`src/rtl/reg_bank_ctrl.sv`:
```
// Sequencer and two-port round-robin arbiter for a bank of reg_16_bit registers.
// Drives the shared write bus and one-hot strobes and captures the shared read bus.
module reg_bank_ctrl #(
    parameter int NUM_REGS = 8,
    parameter int ADDR_W   = 3
) (
    input  logic                clk,
    input  logic                reset,
    input  logic                req0,
    input  logic                req1,
    input  logic                we0,
    input  logic                we1,
    input  logic [ADDR_W-1:0]   addr0,
    input  logic [ADDR_W-1:0]   addr1,
    input  logic [15:0]         wdata0,
    input  logic [15:0]         wdata1,
    output logic                ack0,
    output logic                ack1,
    output logic [15:0]         rdata0,
    output logic [15:0]         rdata1,
    output logic [15:0]         bus_a,
    input  logic [15:0]         bus_b,
    output logic [NUM_REGS-1:0] reg_write,
    output logic [NUM_REGS-1:0] reg_read,
    output logic                busy,
    output logic                err
);

    typedef enum logic [2:0] {
        S_IDLE,
        S_WR,
        S_RD,
        S_CAP,
        S_ACK
    } state_t;

    state_t              r_state;
    state_t              w_next;
    logic                r_port;
    logic                r_last1;
    logic [ADDR_W-1:0]   r_addr;
    logic [15:0]         r_wdata;
    logic [15:0]         r_rdata0;
    logic [15:0]         r_rdata1;

    logic                w_accept;
    logic                w_pick1;
    logic                w_we;
    logic [ADDR_W-1:0]   w_addr;
    logic [15:0]         w_wdata;
    logic                w_inRange;
    logic [15:0]         w_capData;
    logic [NUM_REGS-1:0] w_onehot;

    // Under contention the port that was not served last wins; r_last1 = 1 favours port 0.
    assign w_accept  = (r_state == S_IDLE) && (req0 || req1);
    assign w_pick1   = req1 && (!req0 || !r_last1);
    assign w_we      = w_pick1 ? we1    : we0;
    assign w_addr    = w_pick1 ? addr1  : addr0;
    assign w_wdata   = w_pick1 ? wdata1 : wdata0;
    assign w_inRange = (32'(r_addr) < 32'(NUM_REGS));
    assign w_capData = w_inRange ? bus_b : 16'h0000;

    assign rdata0 = r_rdata0;
    assign rdata1 = r_rdata1;

    always_comb begin
        for (int i = 0; i < NUM_REGS; i++) begin
            w_onehot[i] = (32'(r_addr) == 32'(i));
        end
    end

    always_ff @(posedge clk) begin
        if (reset) begin
            r_state  <= S_IDLE;
            r_port   <= 1'b0;
            r_last1  <= 1'b1;
            r_addr   <= '0;
            r_wdata  <= 16'h0000;
            r_rdata0 <= 16'h0000;
            r_rdata1 <= 16'h0000;
        end else begin
            r_state <= w_next;
            if (w_accept) begin
                r_port  <= w_pick1;
                r_last1 <= w_pick1;
                r_addr  <= w_addr;
                r_wdata <= w_wdata;
            end
            // Read data lands on the CAP->ACK edge, only in the served port's register.
            if (r_state == S_CAP) begin
                if (r_port) begin
                    r_rdata1 <= w_capData;
                end else begin
                    r_rdata0 <= w_capData;
                end
            end
        end
    end

    always_comb begin
        w_next    = r_state;
        reg_write = '0;
        reg_read  = '0;
        bus_a     = 16'h0000;
        ack0      = 1'b0;
        ack1      = 1'b0;
        err       = 1'b0;
        busy      = (r_state != S_IDLE);
        case (r_state)
            S_IDLE: begin
                if (w_accept) begin
                    w_next = w_we ? S_WR : S_RD;
                end
            end
            S_WR: begin
                bus_a  = r_wdata;
                if (w_inRange) begin
                    reg_write = w_onehot;
                end
                w_next = S_ACK;
            end
            S_RD: begin
                if (w_inRange) begin
                    reg_read = w_onehot;
                end
                w_next = S_CAP;
            end
            S_CAP: begin
                if (w_inRange) begin
                    reg_read = w_onehot;
                end
                w_next = S_ACK;
            end
            S_ACK: begin
                ack0   = !r_port;
                ack1   = r_port;
                err    = !w_inRange;
                w_next = S_IDLE;
            end
            default: begin
                w_next = S_IDLE;
            end
        endcase
    end

endmodule

```
`config.mk`:
```
export PLATFORM = ihp-sg13g2
export DESIGN_NAME = reg_bank_ctrl
export DESIGN_NICKNAME = d
export VERILOG_FILES = /design/src/rtl/reg_bank_ctrl.sv
export SDC_FILE = /design/constraint.sdc
export NUM_CORES = 1
export LEC_CHECK = 0
export CAP_MARGIN = 15
export CORE_MARGIN = 25
export CORE_UTILIZATION = 25
export CTS_BUF_LIST = sg13g2_buf_4
export DETAILED_ROUTE_END_ITERATION = 10
export DONT_BUFFER_PORTS = 1
export SLEW_MARGIN = 20
export SYNTH_ARGS = -nofsm -noshare
export SYNTH_HDL_FRONTEND = slang
export SYNTH_SLANG_ARGS = --single-unit
```
`constraint.sdc`:
```
create_clock -name clk -period 1.2 [get_ports clk]
set_input_delay 0.24 -clock clk [delete_from_list [all_inputs] [get_ports clk]]
set_output_delay 0.24 -clock clk [all_outputs]
set_load 0.01 [all_outputs]
```
== Yosys cells after proc, flatten, opt, wreduce, memory -nomap -nowiden ==
Cells that the tools add are included.

* Bitwise gates (word level): 1
* Multiplexer cells: 11
* Reductions and logical operators: 14
* Eq/ne operators: 12

{| class="wikitable"
|+ Operators with widths
! operator !! count
|-
| $mux 16 || 2
|-
| $mux 8 || 2
|-
| $eq 3x3->1 const B || 5
|-
| $eq 3x2->1 const B || 4
|-
| $pmux 3 s3 || 1
|-
| $eq 3x1->1 const B || 2
|-
| $logic_not 3->1 || 2
|-
| $mux 3 || 2
|-
| $reduce_and 2->1 || 2
|-
| $reduce_or 2->1 || 2
|-
| $logic_not 1->1 || 3
|-
| $mux 1 || 3
|-
| $reduce_bool 3->1 || 1
|-
| $logic_and 1x1->1 || 2
|-
| $logic_or 1x1->1 || 2
|-
| $mux 2 || 1
|-
| $ne 2x2->1 const B || 1
|-
| $not 1->1 || 1
|}

* Output and inout port bits: 68
* Register bits: 56

== Longest topological paths before layout ==
Gate-level depths: netlist (run 1).

* Depth after elaboration: 7
* Mapped depth: 7

== Worst setup path before layout (run 1) ==
Ideal clock, no wire load.

* Path kind: register -> register
* Start point: register r_state[1]
* End point: register r_addr[0]
* Path buffers: 3
* Path slack: 0.201 ns
* Stages on the path, launching flop included: 8
* Clock period less this slack: 0.999 ns
* Data required time: 1.062 ns
* Setup time: 0.138 ns
* Arrival: 0.861 ns
* Cells stage by stage: dfrbpq_1 > buf_8 > nor3_2 > inv_2 > or3_1 > buf_4 > buf_4 > a221oi_1

* Word-level cells in the longest chain between the ends: 2

{| class="wikitable"
|+ RTL lines
! item !! RTL line !! source
|-
| start: declaration || 37 || <nowiki>state_t r_state;</nowiki>
|-
| start signal: assignment || 83 || <nowiki>r_state <= w_next;</nowiki>
|-
| $logic_not 3->1 || 56 || <nowiki>assign w_accept = (r_state == S_IDLE) && (req0 || req1);</nowiki>
|-
| $logic_and 1x1->1 || 56 ||
|-
| end signal: assignment || 87 || <nowiki>r_addr <= w_addr;</nowiki>
|-
| end: declaration || 41 || <nowiki>logic [ADDR_W-1:0] r_addr;</nowiki>
|}

No other way between the ends.
A chain may end at the register's enable or synchronous reset.

== Worst setup path after layout (run 1) ==
* Start point: register r_state[2]
* End point: output port bus_a[6]

* Word-level cells in the longest chain between the ends: 2

{| class="wikitable"
|+ RTL lines
! item !! RTL line !! source
|-
| $eq 3x1->1 || 110 || <nowiki>case (r_state)</nowiki>
|-
| $mux 16 || 110 ||
|-
| end: declaration || 21 || <nowiki>output logic [15:0] bus_a,</nowiki>
|}

No other way between the ends.

==> metrics.md, run 1 <==
| Metric | Value |
|---|---|
| Outcome | `finished, final reports clean` |
| # diodes | `0` |
| Vias in the first global route | `roughly 2300` |
| Cells after Synth | `between 300 and 400` |
| Seq/Total Area, Yosys | `50.25%` |
| Final ANT Viol Nets | `0` |
| Worst Path Required | `around 960 ps` |
| Drt via density | `5.869` |
| Setup Skew | `between 4 and 5 ps` |
| CP endpoint kind | `output port` |
| Io pins | `approximately 130` |
| Synth Register Bits | `56` |
| Final net count | `around 460` |
| Die Footprint | `around 0.039 mm^2` |
| Critical path launch point type | `flop` |
| Final GP Congestion | `roughly 0.60` |
| Drt drc | `0` |
| Share of power burned in registers | `69.7%` |
| Via Count | `2324` |
| Hold crit path type | `input port to flop` |
| Fin. max-slew vios | `0` |
| WL final | `approximately 14000 um` |
| Lkg Pwr | `944.5 nW` |
| Worst slew margin | `between 90% and 100%` |
| Synth unique cells | `27` |
| CP delay by family, top | `simple AND/OR/NAND/NOR gates` |
| Yosys warns | `1` |
| Die Span Y | `around 200 um` |
| H-Tree Depth | `3` |
| Post-synth top area cell | `dfrbpq_1` |
| DR WL/cell | `approximately 35 um` |
| Area Growth Syn to Fin | `16.95%` |
| Num CTS Buffers | `9` |
| Die Span X | `between 150 and 200 um` |
| Largest net degree at the start of global routing | `73` |
| Slowest-stage cell, CP | `dfrbpq_2` |
| Fillcell total | `approximately 1400` |
| Tap cells | `0` |
| Net Sw Frac | `a little under a fifth` |
| Final non-filler cell total | `slightly below 400` |
| I/O Buffers | `0` |
| Placed wire-length estimate | `11040 um` |
| Crit-path cells | `nand2b_2 -> nor2_2 -> buf_2 -> and2_2` |
| Top post-synthesis cells by area | `dfrbpq_1 (50%), mux2_1 (11%), nor2b_1 (8.6%)` |
| Dpl cells | `between 300 and 400` |
| 1st-pass router iterations | `4` |
| Grt total ovfl | `0` |
| Initial antenna violation count | `0` |
| Final setup fails | `0` |
| Worst-path clk slew | `approximately 50 ps` |
| CORE AREA | `between 0.02 and 0.025 mm^2` |
| CTS tree | `done` |
| RSZ-0062 raised after global routing | `yes` |
| Bufs and invs on worst path | `1` |
| Initial DRC count | `~120` |
| Longest Clk Path Bufs | `2` |
| Global-route wire length before repair | `approximately 19000 um` |
| Post-Syn Area | `roughly 0.0055 mm^2` |
| Hold wc startpoint | `reset` |
| Hold WS | `between 80 and 90 ps` |
| Max-fanout violation count | `0` |
| Crit path max fanout | `5` |
| Final hold vios | `0` |
| PwrDens | `630.4 mW/mm^2` |
| P_int | `~0.0033 W` |
| Fin crit period | `approximately 1200 ps` |
| FP Rows | `38` |
| Root buffer cell | `buf_4` |
| Syn avg cell area | `between 15 and 20 um^2` |
| CP Class | `flop to output port` |
| Gate power share | `roughly 13%` |
| Crit. Startpoint | `r_state[2]` |
| Share of cells above drive strength 1 | `between 10% and 20%` |
| Tcrit/Tclk final | `between 90% and 100%` |
| CTS sink count | `56` |
| Yosys top cell area share | `between 50% and 60%` |
| Worst Tran Pin Value | `242.4 ps` |
| Total GRT Usage | `about 4.6%` |
| Clock share of power | `about 17%` |
| RR Startpoint | `r_state[2]` |
| Final core utilization | `a little under a third` |
| Max Freq | `around 840 MHz` |
| Clk Latency, worst-skew pair | `between 200 and 250 ps` |
| WP data arrival | `about 950 ps` |
| Initial Utilization | `around a quarter` |
| VDD IR-drop max | `slightly below 6 mV` |
| CP max stage delay | `about 210 ps` |
| Max cap viols | `0` |
| Sw power | `between 0.0007 and 0.0008 W` |
## synth_stat cells (all sizes together)
cell / n
nand2: 5
or4: 1
a21oi: 4
a221oi: 19
or3: 1
o21ai: 2
tielo: 1
nor2b: 52
and4: 1
mux2: 32
buf: 24
or2: 1
nand2b: 24
dfrbpq: 56
nand3b: 1
nor3: 12
inv: 24
and2: 18
nor2: 12
tiehi: 1
nor4: 21
nand3: 3
## layout make-up
| type | instances | area (um^2) | area share, % |
|---|---|---|---|
| tie cells | 57 | 413.7 | 6.479 |
| multi-input cells | 209 | 2495 | 39.07 |
| inverters | 24 | 132.5 | 2.074 |
| clock buffers | 9 | 130.6 | 2.046 |
| repair buffers | 41 | 464.5 | 7.275 |
| flip-flops and latches | 56 | 2749 | 43.05 |
## metrics by stage
stage / total power (W) / area (um^2) / TNS (ps) / setup WS, ps
finish: 0.004025 / 6385 / 0 / 12.97
global route: 0.004192 / 6385 / -1798 / -90.82
CTS: 0.003978 / 6162 / -312.5 / -25.08
detailed placement: 0.003250 / 5846 / 0 / 13.66
global placement: 0.003233 / 5846 / 0 / 38.73
floorplan: 0.003147 / 5859 / 0 / 200.9
## flip-flops by register name (all words and copies together), names as in the netlist
name,count
r_wdata,16
rdata0,16
rdata1,16
r_addr,3
r_state,3
r_last1,1
r_port,1
## final timing paths
path                      to  slack, ps  cells past startpoint
setup / recovery    bus_a[6]         10                      4
setup reg to reg  r_wdata[7]         50                      6
hold reg to reg   r_wdata[6]        310                      2
hold / removal        r_port         90                      1
## layout by cell type (no fill, tap or decap), types with 2 or more instances in the layout
master     n
nor2b_2    3
buf_4     17
inv_1     23
buf_1     21
mux2_1    32
and2_1     3
dfrbpq_2   3
a21oi_1    4
nand2_1    2
nand3_1    3
nand2b_1  21
nor2_2    10
buf_8      6
nand2b_2   3
nor4_1    20
nor3_2     9
a221oi_1  19
dfrbpq_1  53
nor2_1     2
o21ai_1    2
nand2_2    3
tiehi     56
and2_2    15
buf_2      6
nor2b_1   49
nor3_1     3
## kinds of logic after synthesis
| group | after synthesis | share of synthesized area (%) |
|---|---|---|
| AO/OA/AOI/OAI | 25 | 6.049 |
| buffers and inverters | 48 | 6.813 |
| flip-flops | 56 | 50.25 |
| multiplexers | 32 | 10.63 |
| other | 2 | 0.2659 |
| AND/OR/NAND/NOR | 152 | 25.99 |
## timing repair
action                                  in CTS  in global routing
setup buffers                                7                 12
resized for setup                           32                 26
endpoints found under the setup margin      33                 70
hold buffers                                 0                  0
pin swaps                                   12                 16
## power groups by stage
stage | sequential [W] | combinational (W) | clock [W]
floorplan | 0.00280 | 0.000350 | 0
global placement | 0.00282 | 0.000410 | 0
detailed placement | 0.00283 | 0.000422 | 0
CTS | 0.00280 | 0.000458 | 0.000721
global route | 0.00281 | 0.000591 | 0.000787
finish | 0.00281 | 0.000539 | 0.000681
## metal layers
layer | up-vias | wire (um) | GRT usage (%)
Metal1 | 1226 | - | -
Metal2 | 1061 | 6638 | 10.74
Metal3 | 37 | 6952 | 8.048
Metal4 | 0 | 164 | 0
Metal5 | - | 0 | 0
Note: power is estimated with default switching activity, not from simulation.
==> run 2: changes to the inputs <==
clock period = 1.1 ns   (was 1.2 ns; I/O delays follow)
==> metrics.md, run 2 (synthesis gave the netlist of run 1 again) <==
| Metric | Value |
|---|---|
| Crit path max fanout | `5` |
| Total GRT Usage | `4.749%` |
| Final GP Congestion | `around 0.6` |
| PwrDens | `657.5 mW/mm^2` |
| RSZ-0062 raised after global routing | `yes` |
| Share of cells above drive strength 1 | `22.88%` |
| Tcrit/Tclk final | `105.9%` |
| CP endpoint kind | `output port` |
| Initial Utilization | `25.88%` |
| Grt total ovfl | `0` |
| Global-route wire length before repair | `20000 um` |
| Share of power burned in registers | `between 60% and 70%` |
| P_int | `~0.0036 W` |
| Final hold vios | `0` |
| Num CTS Buffers | `9` |
| Worst Tran Pin Value | `roughly 250 ps` |
| Final ANT Viol Nets | `0` |
| Max cap viols | `0` |
| Root buffer cell | `buf_4` |
| Commonest non-fill, non-tap cell in the layout | `tiehi` |
| Clk Latency, worst-skew pair | `between 200 and 250 ps` |
| Gate power share | `roughly 16%` |
| Fin crit period | `1165 ps` |
| Worst-path clk slew | `around 50 ps` |
| Dpl cells | `around 380` |
| Via Count | `~2500` |
| VDD IR-drop max | `a little under 4 mV` |
| Critical path launch point type | `flop` |
| Max-fanout violation count | `0` |
| Sw power | `roughly 0.00086 W` |
| Vias in the first global route | `between 2000 and 3000` |
| Hold_buf cts | `0` |
| Die Span X | `roughly 200 um` |
| CORE AREA | `approximately 0.021 mm^2` |
| Largest net degree at the start of global routing | `between 70 and 80` |
| Worst slew margin | `89.97%` |
| Io pins | `roughly 130` |
| Lkg Pwr | `~920 nW` |
| # diodes | `0` |
| Initial antenna violation count | `0` |
| DR WL/cell | `about 33 um` |
| Fillcell total | `between 1000 and 1500` |
| Final net count | `around 490` |
| Hold WS | `about 41 ps` |
| WL final | `around 14000 um` |
| Longest Clk Path Bufs | `2` |
| I/O Buffers | `0` |
| Max Freq | `858.2 MHz` |
| Failing checks | `negative setup slack` |
| Clock share of power | `16.4%` |
| Pwr Total | `~0.0045 W` |
| CP Class | `flop to output port` |
| Drt drc | `0` |
| Hold crit path type | `input port to flop` |
| Fin. max-slew vios | `0` |
| Most frequent cells in the layout | `tiehi (56), dfrbpq_1 (51), nor2b_1 (49)` |
| Placed wire-length estimate | `11040 um` |
| H-Tree Depth | `3` |
| Final setup fails | `30` |
| Die Footprint | `roughly 0.04 mm^2` |
| Tap cells | `0` |
| Pre-CTS setup slack | `-5.429 ps` |
| Final worst slack | `-65.19 ps` |
| Die Span Y | `a little under 200 um` |
| Worst Path Required | `880 ps` |
| Outcome | `finished, violations left` |
| Net Sw Frac | `a little under a fifth` |
| FP Rows | `38` |
| WP data arrival | `between 900 and 1000 ps` |
| 1st-pass router iterations | `4` |
| Initial DRC count | `148` |
| Drt via density | `between 5 and 6` |
| Area Growth Syn to Fin | `25.12%` |
| CTS sink count | `56` |
| CTS tree | `done` |
| Setup Skew | `5.311 ps` |
| Final non-filler cell total | `around 420` |
run 2: power groups by stage:
stage | clock (W) | sequential [W] | combinational, W
after detailed placement | 0 | 0.00308 | 0.000496
after floorplan | 0 | 0.00305 | 0.000382
final | 0.000735 | 0.00305 | 0.000702
after global routing | 0.000862 | 0.00306 | 0.000765
after global placement | 0 | 0.00307 | 0.000485
after CTS | 0.000786 | 0.00304 | 0.000616
run 2: stage by stage:
stage,utilization (%),instance area (um^2),setup TNS [ps]
floorplan,-,5859,0
global placement,28.45,6002,0
detailed placement,28.45,6002,-5.429
CTS,30.85,6508,-1348
global route,32.38,6831,-4610
finish,32.38,6831,-964.8
run 2: cell type report:
class                           instances  area (um^2)  share of cell area, %
Tie cell                               57        413.7                  6.056
Clock buffer                            9        130.6                  1.912
Inverter                               24        132.5                  1.939
Multi-Input combinational cell        209         2544                  37.24
Sequential cell                        56         2752                  40.29
Timing Repair Buffer                   69        858.2                  12.56
run 2: repair_timing:
| item | CTS | global route |
|---|---|---|
| setup endpoints to repair | 39 | 81 |
| pin swaps | 16 | 18 |
| setup buffers | 24 | 14 |
| gates resized for setup | 44 | 35 |
run 2: critical path: stages, from the launching register on:
cell and delay (ps):
dfrbpq_2 210, buf_1 80, nor2b_2 70, nand3_1 100, buf_4 120, nor3_2 130
run 2: path summary, 6_finish.rpt:
check | from | end | slack [ps] | cells after the start
max | r_state[2] | reg_write[4] | -70 | 5
min | reset | r_port | 40 | 1
min reg2reg | r_wdata[11] | r_wdata[11] | 310 | 2
max reg2reg | r_state[2] | r_state[2] | -60 | 12
run 2: routing by layer:
metal   part of all wire (%)  wire [um]  GRT usage [%]
Metal2                    48       6796          10.33
Metal3                    51       7259          8.780
Metal4                  0.75        106              0
Metal5                     0          0              0
